**src/rtl/uart_rx_pkg.sv**
```systemverilog
// ---------------------------------------------------------------------------
// uart_rx_pkg
// Shared definitions for the UART receive sequencer:
//   - rx_state_t      : receive FSM state encoding
//   - CHK_OFFSET      : distance (in oversample edges) from the bit midpoint
//                       to the edge where the sampler's majority vote is valid
//   - PRESCALE_*      : the supported oversampling ratios
//   - is_legal_prescale / chk_edge : small helpers built on the above
// ---------------------------------------------------------------------------
package uart_rx_pkg;

    typedef enum logic [2:0] {
        ST_IDLE   = 3'd0,
        ST_START  = 3'd1,
        ST_DATA   = 3'd2,
        ST_PARITY = 3'd3,
        ST_STOP   = 3'd4
    } rx_state_t;

    localparam int         CHK_OFFSET  = 2;
    localparam logic [5:0] PRESCALE_8  = 6'd8;
    localparam logic [5:0] PRESCALE_16 = 6'd16;
    localparam logic [5:0] PRESCALE_32 = 6'd32;

    function automatic logic is_legal_prescale(input logic [5:0] p);
        return (p == PRESCALE_8) || (p == PRESCALE_16) || (p == PRESCALE_32);
    endfunction

    // Edge index at which the sampler output is settled: prescale/2 + CHK_OFFSET.
    function automatic logic [5:0] chk_edge(input logic [5:0] p);
        return (p >> 1) + 6'(CHK_OFFSET);
    endfunction

endpackage

```
**src/rtl/uart_rx_edge_bit_counter.sv**
```systemverilog
// ---------------------------------------------------------------------------
// uart_rx_edge_bit_counter
// Oversample edge counter plus bit counter for one UART frame.
// Ports:
//   clock, reset    : system clock, asynchronous active-low reset
//   i_prescale      : oversampling ratio (edge counter wraps at i_prescale-1)
//   i_clear         : hold both counters at 0 (receiver idle)
//   i_load          : start of frame: edge counter <- 1, bit counter <- 0
//   i_bit_inc       : advance the bit counter when the edge counter wraps
//   o_edge_count    : current oversample index inside the bit
//   o_bit_count     : number of completed bits counted since load
//   o_bit_end       : edge counter is at i_prescale-1 (last edge of the bit)
// ---------------------------------------------------------------------------
module uart_rx_edge_bit_counter (
    input  logic       clock,
    input  logic       reset,
    input  logic [5:0] i_prescale,
    input  logic       i_clear,
    input  logic       i_load,
    input  logic       i_bit_inc,
    output logic [4:0] o_edge_count,
    output logic [3:0] o_bit_count,
    output logic       o_bit_end
);

    logic [4:0] r_edge;
    logic [3:0] r_bit;
    logic       w_bit_end;

    // Compared at 6 bits so prescale=32 (last edge 31) needs no special case.
    assign w_bit_end = ({1'b0, r_edge} == (i_prescale - 6'd1));

    always_ff @(posedge clock or negedge reset) begin
        if (!reset) begin
            r_edge <= 5'd0;
            r_bit  <= 4'd0;
        end else if (i_load) begin
            // The edge where the falling start edge is seen counts as edge 0.
            r_edge <= 5'd1;
            r_bit  <= 4'd0;
        end else if (i_clear) begin
            r_edge <= 5'd0;
            r_bit  <= 4'd0;
        end else begin
            r_edge <= w_bit_end ? 5'd0 : r_edge + 5'd1;
            if (w_bit_end && i_bit_inc) begin
                r_bit <= r_bit + 4'd1;
            end
        end
    end

    assign o_edge_count = r_edge;
    assign o_bit_count  = r_bit;
    assign o_bit_end    = w_bit_end;

endmodule

```
**src/rtl/uart_rx_fsm.sv**
```systemverilog
// ---------------------------------------------------------------------------
// uart_rx_fsm
// Sequencing controller for the UART receive path. Walks each frame through
// START / DATA / PARITY / STOP using the oversample edge counter, fires a
// one-cycle enable to each checker at the settled sample edge, and turns the
// checkers' registered error flags into one data_valid or frame_error pulse.
// Ports:
//   clock, reset     : system clock, asynchronous active-low reset
//   rx_in            : serial line, idle high
//   prescale         : oversampling ratio (8/16/32), static while busy
//   parity_enable    : frame carries a parity bit (latched at start)
//   parity_error     : parity checker result, valid 1 cycle after par_chk_en
//   start_glitch     : start checker result, valid 1 cycle after strt_chk_en
//   stop_error       : stop checker result, valid 1 cycle after stp_chk_en
//   dat_samp_en      : sampler enable, high for the whole frame
//   edge_count       : oversample index inside the current bit
//   strt_chk_en, deser_en, par_chk_en, stp_chk_en : one-cycle strobes
//   data_valid       : one-cycle pulse, frame received without error
//   frame_error      : one-cycle pulse, frame ended with parity/stop error
//   busy             : receiver is inside a frame
//   dbg_state        : current FSM state
// Handshake: no back-pressure. Each strobe is a single-cycle enable; the
// addressed checker answers on its registered output one cycle later, and
// that answer is only consumed on the last edge of the same bit.
// ---------------------------------------------------------------------------
module uart_rx_fsm
    import uart_rx_pkg::*;
#(
    parameter int DATA_WIDTH = 8
) (
    input  logic       clock,
    input  logic       reset,
    input  logic       rx_in,
    input  logic [5:0] prescale,
    input  logic       parity_enable,
    input  logic       parity_error,
    input  logic       start_glitch,
    input  logic       stop_error,
    output logic       dat_samp_en,
    output logic [4:0] edge_count,
    output logic       strt_chk_en,
    output logic       deser_en,
    output logic       par_chk_en,
    output logic       stp_chk_en,
    output logic       data_valid,
    output logic       frame_error,
    output logic       busy,
    output rx_state_t  dbg_state
);

    localparam logic [3:0] LAST_DATA_BIT = 4'(DATA_WIDTH - 1);

    rx_state_t  r_state;
    rx_state_t  w_state_next;
    logic [4:0] w_edge_count;
    logic [3:0] w_bit_count;
    logic       w_bit_end;
    logic       w_chk_hit;
    logic       w_start_det;
    logic       r_par_en;
    logic       r_par_flag;
    logic       r_data_valid;
    logic       r_frame_error;
    logic       w_strt;
    logic       w_deser;
    logic       w_par;
    logic       w_stp;

    // An illegal ratio would put the check edge past the bit end, so the
    // receiver simply stays idle until prescale is one of the legal values.
    assign w_start_det = (r_state == ST_IDLE) && !rx_in && is_legal_prescale(prescale);
    assign w_chk_hit   = ({1'b0, w_edge_count} == chk_edge(prescale));

    uart_rx_edge_bit_counter u_counter (
        .clock        (clock),
        .reset        (reset),
        .i_prescale   (prescale),
        .i_clear      (r_state == ST_IDLE),
        .i_load       (w_start_det),
        .i_bit_inc    (r_state == ST_DATA),
        .o_edge_count (w_edge_count),
        .o_bit_count  (w_bit_count),
        .o_bit_end    (w_bit_end)
    );

    always_ff @(posedge clock or negedge reset) begin
        if (!reset) begin
            r_state <= ST_IDLE;
        end else begin
            r_state <= w_state_next;
        end
    end

    // Next state and strobes. Strobes depend only on registered state and
    // counters; checker inputs are looked at only on the bit end of their
    // own state because the checkers hold stale results otherwise.
    always_comb begin
        w_state_next = r_state;
        w_strt       = 1'b0;
        w_deser      = 1'b0;
        w_par        = 1'b0;
        w_stp        = 1'b0;
        case (r_state)
            ST_IDLE: begin
                if (w_start_det) begin
                    w_state_next = ST_START;
                end
            end
            ST_START: begin
                w_strt = w_chk_hit;
                if (w_bit_end) begin
                    w_state_next = start_glitch ? ST_IDLE : ST_DATA;
                end
            end
            ST_DATA: begin
                w_deser = w_chk_hit;
                if (w_bit_end && (w_bit_count == LAST_DATA_BIT)) begin
                    w_state_next = r_par_en ? ST_PARITY : ST_STOP;
                end
            end
            ST_PARITY: begin
                w_par = w_chk_hit;
                if (w_bit_end) begin
                    w_state_next = ST_STOP;
                end
            end
            ST_STOP: begin
                w_stp = w_chk_hit;
                if (w_bit_end) begin
                    w_state_next = ST_IDLE;
                end
            end
            default: begin
                w_state_next = ST_IDLE;
            end
        endcase
    end

    // Frame-scoped flags and the result pulses.
    always_ff @(posedge clock or negedge reset) begin
        if (!reset) begin
            r_par_en      <= 1'b0;
            r_par_flag    <= 1'b0;
            r_data_valid  <= 1'b0;
            r_frame_error <= 1'b0;
        end else begin
            r_data_valid  <= 1'b0;
            r_frame_error <= 1'b0;
            if (w_start_det) begin
                r_par_en   <= parity_enable;
                r_par_flag <= 1'b0;
            end
            if ((r_state == ST_PARITY) && w_bit_end) begin
                r_par_flag <= parity_error;
            end
            if ((r_state == ST_STOP) && w_bit_end) begin
                r_data_valid  <= !(r_par_flag || stop_error);
                r_frame_error <= r_par_flag || stop_error;
            end
        end
    end

    assign busy        = (r_state != ST_IDLE);
    assign dat_samp_en = (r_state != ST_IDLE);
    assign edge_count  = w_edge_count;
    assign strt_chk_en = w_strt;
    assign deser_en    = w_deser;
    assign par_chk_en  = w_par;
    assign stp_chk_en  = w_stp;
    assign data_valid  = r_data_valid;
    assign frame_error = r_frame_error;
    assign dbg_state   = r_state;

endmodule

```
**config.mk**
```make
export PLATFORM = ihp-sg13g2
export DESIGN_NAME = uart_rx_fsm
export DESIGN_NICKNAME = d
export VERILOG_FILES = /design/src/rtl/uart_rx_pkg.sv /design/src/rtl/uart_rx_edge_bit_counter.sv /design/src/rtl/uart_rx_fsm.sv
export SDC_FILE = /design/constraint.sdc
export NUM_CORES = 1
export LEC_CHECK = 0
export BUFFER_PORTS_ARGS = -buffer_cell sg13g2_buf_2
export CORE_UTILIZATION = 46
export DETAILED_ROUTE_END_ITERATION = 10
export PLACE_DENSITY = 0.7
export SLEW_MARGIN = 20
export SYNTH_ARGS = -nofsm -noshare
export SYNTH_HDL_FRONTEND = slang
export SYNTH_HIERARCHICAL = 1
export SYNTH_SLANG_ARGS = --single-unit
```
**constraint.sdc**
```tcl
create_clock -name clock -period 1.37 [get_ports clock]
set_input_delay 0.0685 -clock clock [delete_from_list [all_inputs] [get_ports clock]]
set_output_delay 0.0685 -clock clock [all_outputs]
set_load 0.03 [all_outputs]
```
==> summary.txt, run 1 <==
Status
  – Status: finished, final reports clean

Layout
  – Area added between synthesis and finish: 24.2%
  – Nets: 209
  – Fraction of layout cells with a size suffix above 1: 0.279
  – Multi-input gate area: 1270 sq um
  – Ant diodes: 0
  – Fillers: 236
  – Most common cell after layout, fill and taps aside: buf_2
  – Reg area: 793 sq um
  – Layout Cells excl Fill: 197
  – Most frequent cells in the layout: buf_2 (36), buf_1 (21), nor2_1 (12)

Global routing
  – First-pass GRT wire length: 7220 um
  – Gr usage total: 0.0619
  – Initial antenna violation count: 0
  – GRT Residual Overflow: 0
  – Pin count of the biggest net entering global routing: 9
  – Vias in the first global route: 1159

Setup path
  – CP Class: reg2reg
  – Crit-path max FO: 4
  – Critical path capture point type: flip-flop
  – Worst EP required: 1.44 ns
  – Critical Path Max Stage Delay: 0.20 ns
  – Critical path's most frequent cell: mux2_1
  – Slowest CP cell: dfrbpq_2
  – Crit-path cells: xor2_1, mux2_1, a21oi_2, nor3_2, nor2b_1, a221oi_1, mux2_1
  – Critical path launch point type: flip-flop
  – Crit path DAT: 1.36 ns

Floorplan
  – Die H: 103 um
  – Tapcell Cnt: 0
  – Die area: 10600 sq um
  – IO Pins: 29
  – Row cnt: 17
  – Die Wd: 103 um
  – Core Box Area: 4320 sq um
  – Starting density of the core: 0.490

STA
  – Worst Max-Slew Pin Slew: 0.297 ns
  – Fin crit period: 1.29 ns
  – Final Setup Violations: 0
  – Final period utilization: 0.938
  – Max Slew Vio Count: 0
  – Maximum clock rate: 0.778 GHz
  – Post-Route Setup TNS: 0 ns
  – Skew final: 0.0143 ns
  – Final hold slack: 0.0575 ns
  – Unrepaired setup endpoints after global routing: true
  – Max-fanout violation count: 0
  – Hold Vio Cnt, Final: 0
  – Max_slew headroom: 0.881

Placed design
  – # placed instances: 183
  – PortBufs: 28
  – Placer Congestion: 0.511
  – DPL Wire Length: 3690 um

Clock network
  – Clk sinks: 16
  – H-tree depth: 2
  – CTS tree: built
  – Root buf cell: buf_2
  – CTS clk-pin slew, worst paths: 0.06 ns
  – Later-pin clock latency in the skew report: 0.19 ns
  – Clk buf depth: 2
  – Total CTS buffers: 5

Yosys
  – Yosys reg bits: 16
  – Yosys warns: 4
  – Complex-gate fraction of the synthesized area: 0.0780
  – Mux contribution to synthesized area: 0.0686
  – Post-synthesis xor/xnor area fraction: 0.0686
  – Cell count after synthesis: 141
  – Syn Area/Cell: 15.0 sq um
  – Simple-Gate Fraction of Synth Area: 0.371
  – Post-Syn Nets: 154
  – Register area share after synthesis: 0.370
  – Mapped Area: 2120 sq um
  – Largest family of logic cells by synthesized area: simple AND/OR/NAND/NOR gates
  – Distinct cell type count of the synthesized netlist: 29
  – Top-area cell type share of the netlist area: 0.370
  – Synth area leaders: dfrbpq_1 (37%), mux2_1 (6.9%), nor4_1 (5.7%)
  – Largest area contributor in the netlist: dfrbpq_1

Detailed routing
  – WL Metal2: 2490 um
  – WL Metal4: 317 um
  – DRT Pass-1 Iters: 4
  – DR iter-0 viols: 147
  – Vias: 1234
  – Antenna-violating nets left: 0
  – WL Metal3: 1860 um
  – Vias per std cell: 6.26
  – Routed WL per cell: 23.7 um
  – Drc violations: 0
  – Drt total wl: 4670 um

Power and ir drop
  – Power Density: 386 nW/um^2
  – Peak supply drop: 3450 uV
  – Leakage: 118 nW

Flow run
  – Max-Cap Viols: 0

Hold path
  – Hold Path Class: in2reg
final cells by class:
| type | count | share of cell area |
|---|---|---|
| flip-flops and latches | 16 | 0.302 |
| inverters | 10 | 0.0214 |
| multi-input cells | 112 | 0.483 |
| clock buffers | 8 | 0.0255 |
| repair buffers | 51 | 0.168 |
Yosys cell counts:
| master | n |
|---|---|
| and2_1 | 5 |
| nor2_2 | 1 |
| o21ai_1 | 8 |
| mux2_1 | 8 |
| or3_1 | 1 |
| or2_1 | 2 |
| and4_1 | 3 |
| nor3_1 | 9 |
| nor2b_1 | 7 |
| xnor2_1 | 4 |
| nor4_1 | 11 |
| nand3_1 | 4 |
| dfrbpq_1 | 16 |
| buf_1 | 2 |
| buf_8 | 1 |
| nand4_1 | 3 |
| a221oi_1 | 3 |
| nand2_2 | 1 |
| xor2_1 | 6 |
| nand2b_1 | 6 |
| nor4_2 | 3 |
| a21o_1 | 2 |
| nand3b_1 | 1 |
| a21oi_1 | 1 |
| a21oi_2 | 1 |
| nor2_1 | 13 |
| inv_1 | 10 |
| nor3_2 | 2 |
| nand2_1 | 7 |
where the power goes:
part | internal, mW | switching [mW]
clock | 0.0967 | 0.113
combinational | 0.0594 | 0.0868
sequential | 0.648 | 0.00877
total | 0.805 | 0.209
flip-flops by register name, summed over array words and instances, names as in the netlist:
signal and cells:
dbg_state 3, u_counter/o_edge_count 5, r_par_en 1, u_counter/o_bit_count 4
r_par_flag 1, frame_error 1, data_valid 1
logic make-up (layout without fill, tap and decap cells):
| group | count (synthesis) | in the layout |
|---|---|---|
| xor gates and xnor gates | 10 | 10 |
| DFF | 16 | 16 |
| and+or+nand+nor | 79 | 79 |
| AOI/OAI and AO/OA | 15 | 15 |
| buffers and inverters | 13 | 69 |
| muxes | 8 | 8 |
final timing paths:
check	slack (ns)	cells after the start	from	end
worst max register to register	0.08	7	u_counter/o_edge_count[3]	dbg_state[0]
worst max-delay path	0.08	7	u_counter/o_edge_count[3]	dbg_state[0]
max in group asynchronous	1.04	2	reset	u_counter/o_edge_count[2]
min in group asynchronous	0.29	2	reset	dbg_state[1]
worst min-delay path	0.06	3	parity_error	r_par_flag
worst min register to register	0.30	1	r_par_flag	data_valid
critical path: cells and delay by family (launching register included):
kind	cells	cell delay, ns
AO/OA/AOI/OAI	2	0.27
multiplexers	2	0.34
XOR/XNOR	1	0.15
AND/OR/NAND/NOR	2	0.22
flip-flops	1	0.20
routing by layer:
metal	global-route usage	up-vias	part of all wire
Metal1	-	624	-
Metal2	0.173	560	0.53
Metal3	0.0849	50	0.40
Metal4	0.00231	0	0.068
Metal5	0	-	0
timing repair:
item                                    4_1_cts  5_1_grt
endpoints found under the hold margin         0        1
setup buffers                                 1        4
resized for setup                             0        7
endpoints found under the setup margin        2       10
pin swaps                                     0        5
hold buffers                                  0        1
metrics by stage:
stage | area [sq um] | utilization | setup slack [ns] | total power, mW
final | 2630 | 0.609 | 0.0845 | 1.01
after global routing | 2630 | 0.609 | -0.0240 | 1.06
after CTS | 2550 | 0.591 | 0.0366 | 1.01
after detailed placement | 2470 | 0.572 | 0.00312 | 0.807
after global placement | 2470 | 0.572 | 0.0628 | 0.803
after floorplan | 2130 | - | -0.0256 | 0.751
No activity file was read; power rests on OpenSTA's default activity.
==> run 2, diff against run 1 <==
--- a/config.mk
+++ b/config.mk
@@ -9,6 +9,7 @@
 export CORE_UTILIZATION = 46
 export DETAILED_ROUTE_END_ITERATION = 10
 export PLACE_DENSITY = 0.7
+export REMOVE_ABC_BUFFERS = 1
 export SLEW_MARGIN = 20
 export SYNTH_ARGS = -nofsm -noshare
 export SYNTH_HDL_FRONTEND = slang
==> summary.txt, run 2 (synthesized netlist as in run 1, its figures left out) <==
Status
  – Status: finished, final reports clean

Layout
  – Nets: 217 (+3.8%)
  – Layout Cells excl Fill: 202 (+2.5%)
  – Fillers: 233 (-1.3%)
  – Reg area: 791 sq um (-0.23%)
  – Area added between synthesis and finish: 28.2%
  – Most frequent cells in the layout: buf_2 (37), buf_1 (23), nor2_1 (13)
  – Most common cell after layout, fill and taps aside: buf_2
  – Multi-input gate area: 1310 sq um (+2.9%)
  – Fraction of layout cells with a size suffix above 1: 0.297 (+0.0178)
  – Fin area: 2710 sq um (+3.2%)
  – Max FFs per register: 5 (unchanged)
  – Ant diodes: 0 (unchanged)

Detailed routing
  – DRT Pass-1 Iters: 4 (unchanged)
  – Vias per std cell: 6.30 (+0.53%)
  – DR iter-0 viols: 94 (-36%)
  – Routed WL per cell: 24.1 um (+1.6%)
  – Drt total wl: 4860 um (+4.2%)
  – Drc violations: 0 (unchanged)
  – Antenna-violating nets left: 0 (unchanged)
  – Vias: 1272 (+3.1%)

Global routing
  – GRT Residual Overflow: 0 (unchanged)
  – Vias in the first global route: 1244 (+7.3%)
  – Gr usage total: 0.0675 (+0.00561)
  – Pin count of the biggest net entering global routing: 9 (unchanged)
  – Initial antenna violation count: 0 (unchanged)
  – First-pass GRT wire length: 7750 um (+7.4%)

Placed design
  – Placer Congestion: 0.476 (-6.8%)
  – Setup Slack @ Placement: -0.0294 ns (-0.0326 ns)
  – PortBufs: 28 (unchanged)
  – # placed instances: 185 (+1.1%)
  – Post-DP Area: 2470 sq um (about the same)
  – DPL Wire Length: 3820 um (+3.4%)

Clock network
  – Clk buf depth: 2 (unchanged)
  – Clk sinks: 16 (unchanged)
  – CTS clk-pin slew, worst paths: 0.05 ns (about the same)
  – Total CTS buffers: 5 (unchanged)
  – H-tree depth: 2 (unchanged)
  – CTS tree: built
  – Root buf cell: buf_2
  – Later-pin clock latency in the skew report: 0.19 ns (about the same)

STA
  – Final WS setup: 0.0536 ns (-0.0309 ns)
  – Hold Vio Cnt, Final: 0 (unchanged)
  – Skew final: 0.0104 ns (-0.00389 ns)
  – Final period utilization: 0.961 (+0.0225)
  – Maximum clock rate: 0.760 GHz (-2.3%)
  – Post-Route Setup TNS: 0 ns (unchanged)
  – Max-fanout violation count: 0 (unchanged)
  – Max Slew Vio Count: 0 (unchanged)
  – Max_slew headroom: 0.905 (+0.0232)
  – Final Setup Violations: 0 (unchanged)
  – Worst Max-Slew Pin Slew: 0.239 ns (-0.0581 ns)
  – Fin crit period: 1.32 ns (+0.0309 ns)

Floorplan
  – Tapcell Cnt: 0 (unchanged)
  – Die H: 103 um (unchanged)
  – Starting density of the core: 0.490 (unchanged)
  – Die area: 10600 sq um (unchanged)
  – Row cnt: 17 (unchanged)
  – Die Wd: 103 um (unchanged)
  – IO Pins: 29 (unchanged)
  – Core Box Area: 4320 sq um (unchanged)

Power and ir drop
  – Switching part of the total power: 0.207 (+0.00129)
  – Comb pwr share: 0.155 (+0.011)
  – Seq pwr share: 0.666 (+0.018)
  – Leakage: 114 nW (-3.5%)
  – Peak supply drop: 2610 uV (-24%)
  – Power, Total: 0.990 mW (-2.3%)
  – Clock Power Share: 0.178 (-0.029)
  – Power Density: 365 nW/um^2 (-5.4%)
  – P_int: 0.785 mW (-2.4%)
  – Switching power: 0.206 mW (-1.7%)

Setup path
  – Crit path DAT: 1.39 ns (+0.03 ns)
  – Crit-path max FO: 4 (unchanged)
  – Worst EP required: 1.44 ns (about the same)
  – Critical path launch point type: flip-flop
  – CP Class: reg2reg
  – Worst reg-to-reg setup slack: 0.05 ns (-0.03 ns)
  – Critical path capture point type: flip-flop

Flow run
  – Max-Cap Viols: 0 (unchanged)

Hold path
  – Hold Path Class: in2async
run 2: final timing paths:
check	start	to	cells past startpoint
min in group clock	parity_error	r_par_flag	3
min reg2reg	r_par_flag	data_valid	1
min	reset	u_counter/o_bit_count[3]	1
max in group asynchronous	reset	u_counter/o_edge_count[3]	2
max	u_counter/o_edge_count[2]	u_counter/o_bit_count[1]	7
max reg2reg	u_counter/o_edge_count[2]	u_counter/o_bit_count[1]	7
run 2: metal layers:
| layer | vias to the layer above | global-route usage | wire, um |
|---|---|---|---|
| Metal1 | 637 | - | - |
| Metal2 | 581 | 0.187 | 2730 |
| Metal3 | 54 | 0.0900 | 1870 |
| Metal4 | 0 | 0.00738 | 260 |
| Metal5 | - | 0 | 0 |
run 2: worst max-delay path, cell delays in order, from the launching register on:
cell and delay, ns:
dfrbpq_2 0.21, xor2_1 0.13, nor2_1 0.09, a221oi_1 0.13, buf_1 0.10, buf_1 0.10, nor4_1 0.22, mux2_1 0.21
run 2: repair_timing:
action,CTS,global route
hold buffers,1,0
setup buffers,1,10
pin swaps,1,9
gates cloned,0,0
hold endpoints to repair,1,0
endpoints found under the setup margin,5,15
gates resized for setup,1,18
run 2: per-stage QoR:
| stage | util | hold slack, ns |
|---|---|---|
| floorplan | - | 0.127 |
| global placement | 0.572 | 0.196 |
| detailed placement | 0.572 | 0.196 |
| CTS | 0.590 | 0.0491 |
| global route | 0.629 | 0.0302 |
| finish | 0.629 | 0.0537 |
run 2: cell type report:
class | instances | share of cell area
sequential | 16 | 0.291
inverter | 10 | 0.0201
clock buffer | 5 | 0.0167
multi-input combinational | 112 | 0.481
timing repair buffer | 59 | 0.191
run 2: power by group through the flow:
stage	sequential, mW	combinational, mW	clock, mW
floorplan	0.674	0.0691	0
global placement	0.667	0.133	0
detailed placement	0.668	0.139	0
CTS	0.658	0.142	0.182
global route	0.660	0.168	0.207
finish	0.660	0.154	0.177
==> run 3, diff against run 2 <==
==> constraint.sdc (replaced) <==
create_clock -name clock -period 1.37 [get_ports clock]
set_input_delay 0.0685 -clock clock [delete_from_list [all_inputs] [get_ports clock]]
set_output_delay 0.0685 -clock clock [all_outputs]
set_load 0.05 [all_outputs]
==> summary.txt, run 3 (synthesized netlist as in run 1, its figures left out) <==
Power and ir drop
  – Power Density: 366 nW/um^2 (+0.36%)
  – Leakage: 111 nW (-2.5%)
  – Power, Total: 0.999 mW (+0.82%)
  – Peak supply drop: 5040 uV (+93%)

Global routing
  – Gr usage total: 0.0653 (-0.00217)
  – First-pass GRT wire length: 7790 um (+0.46%)
  – Pin count of the biggest net entering global routing: 9 (unchanged)
  – Vias in the first global route: 1242 (-0.16%)
  – Initial antenna violation count: 0 (unchanged)
  – GRT Residual Overflow: 0 (unchanged)

Layout
  – Layout Cells excl Fill: 198 (-2.0%)
  – Most frequent cells in the layout: buf_2 (31), buf_1 (22), nor2_1 (12)
  – Fin area: 2730 sq um (+0.47%)
  – Fillers: 246 (+5.6%)
  – Most common cell after layout, fill and taps aside: buf_2
  – Ant diodes: 0 (unchanged)
  – Final core utilization: 0.632 (+0.00294)
  – Nets: 213 (-1.8%)
  – Area added between synthesis and finish: 28.8%
  – Fraction of layout cells with a size suffix above 1: 0.298 (+0.000950)
  – Max FFs per register: 5 (unchanged)

Setup path
  – Critical path capture point type: flip-flop
  – Crit path DAT: 1.39 ns (about the same)
  – CP Class: reg2reg
  – Critical path launch point type: flip-flop
  – RR Startpoint: u_counter/o_edge_count[2]
  – Worst EP required: 1.44 ns (about the same)
  – Crit-path max FO: 4 (unchanged)
  – Crit path from: u_counter/o_edge_count[2]

Detailed routing
  – Vias: 1262 (-0.79%)
  – Vias per std cell: 6.37 (+1.2%)
  – WL Metal3: 1890 um (+0.69%)
  – Drt total wl: 4890 um (+0.49%)
  – WL Metal2: 2680 um (-1.6%)
  – Routed WL per cell: 24.7 um (+2.5%)
  – Top Metal Used: Metal4
  – DR iter-0 viols: 115 (+22%)
  – WL Metal4: 316 um (+22%)
  – DRT Pass-1 Iters: 4 (unchanged)
  – Antenna-violating nets left: 0 (unchanged)
  – Drc violations: 0 (unchanged)

Placed design
  – PortBufs: 28 (unchanged)
  – # placed instances: 185 (unchanged)
  – DPL Wire Length: 3760 um (-1.4%)
  – Placer Congestion: 0.476 (unchanged)
  – Setup Slack @ Placement: 0.0104 ns (+0.0398 ns)
  – Post-DP Area: 2470 sq um (about the same)

Flow run
  – Max-Cap Viols: 0 (unchanged)

STA
  – Maximum clock rate: 0.760 GHz (about the same)
  – Fin crit period: 1.32 ns (+0.0000644 ns)
  – Max Slew Vio Count: 0 (unchanged)
  – Max_slew headroom: 0.900 (-0.00412)
  – Post-Route Setup TNS: 0 ns (unchanged)
  – Hold Vio Cnt, Final: 0 (unchanged)
  – Final hold slack: 0.00912 ns (-0.0446 ns)
  – Final period utilization: 0.961 (about the same)
  – Max-fanout violation count: 0 (unchanged)
  – Skew final: 0.00904 ns (-0.00137 ns)
  – Final Setup Violations: 0 (unchanged)
  – Worst Max-Slew Pin Slew: 0.250 ns (+0.0103 ns)
  – Final WS setup: 0.0535 ns (-0.0000644 ns)

Hold path
  – Hold Path Class: in2reg
  – Hold_sp: stop_error

Floorplan
  – Starting density of the core: 0.490 (unchanged)
  – Core Box Area: 4320 sq um (unchanged)
  – Tapcell Cnt: 0 (unchanged)
  – Row cnt: 17 (unchanged)
  – Die area: 10600 sq um (unchanged)
  – IO Pins: 29 (unchanged)
  – Die H: 103 um (unchanged)
  – Die Wd: 103 um (unchanged)

Clock network
  – Clk buf depth: 2 (unchanged)
  – Total CTS buffers: 5 (unchanged)
  – Root buf cell: buf_2
  – Clk sinks: 16 (unchanged)
  – Later-pin clock latency in the skew report: 0.19 ns (about the same)
  – CTS clk-pin slew, worst paths: 0.06 ns (about the same)
  – H-tree depth: 2 (unchanged)
  – Hold buffers post-CTS: 0 (-1)
  – CTS tree: built

Status
  – Status: finished, final reports clean
[run 3: cell types whose count changed in the layout (fill, tap and decap cells not counted), sizes merged]
cell and delta:
buf -3, dlygate4sd3 -1
[run 3: path summary, 6_finish.rpt]
check / cells after the start / end / slack (ns)
min in group asynchronous: 1 / u_counter/o_bit_count[3] / 0.06
min: 2 / data_valid / 0.009
max reg2reg: 8 / dbg_state[0] / 0.05
max in group asynchronous: 2 / u_counter/o_bit_count[1] / 1.01
max: 8 / dbg_state[0] / 0.05
min reg2reg: 1 / data_valid / 0.28
[run 3: area by class of cell]
type	count	area, sq um	share of cell area
multi-input combinational	112	1310	0.480
sequential	16	793	0.291
timing repair buffer	55	524	0.192
clock buffer	5	45.4	0.0166
inverter	10	54.4	0.0200
[run 3: worst max-delay path, cell delays in order (launching register included)]
cell      delay [ns]
dfrbpq_2        0.21
xor2_1          0.18
nor2_1          0.07
a221oi_1        0.24
nor3_2          0.10
buf_1           0.08
nor3_1          0.10
a221oi_1        0.07
mux2_1          0.16
[run 3: where the power goes]
part           total [mW]  internal [mW]  switching (mW)
Clock               0.179         0.0723           0.107
Combinational       0.160         0.0608          0.0987
Sequential          0.660          0.649          0.0107
[run 3: metal layers]
| metal | vias up | track usage |
|---|---|---|
| Metal1 | 630 | - |
| Metal2 | 575 | 0.180 |
| Metal3 | 57 | 0.0928 |
| Metal4 | 0 | 0 |
| Metal5 | - | 0 |
[run 3: timing repair]
action,4_1_cts,5_1_grt
setup buffers,1,7
resized for setup,1,23
cloned,0,0
pin swaps,0,9
setup endpoints to repair,1,12
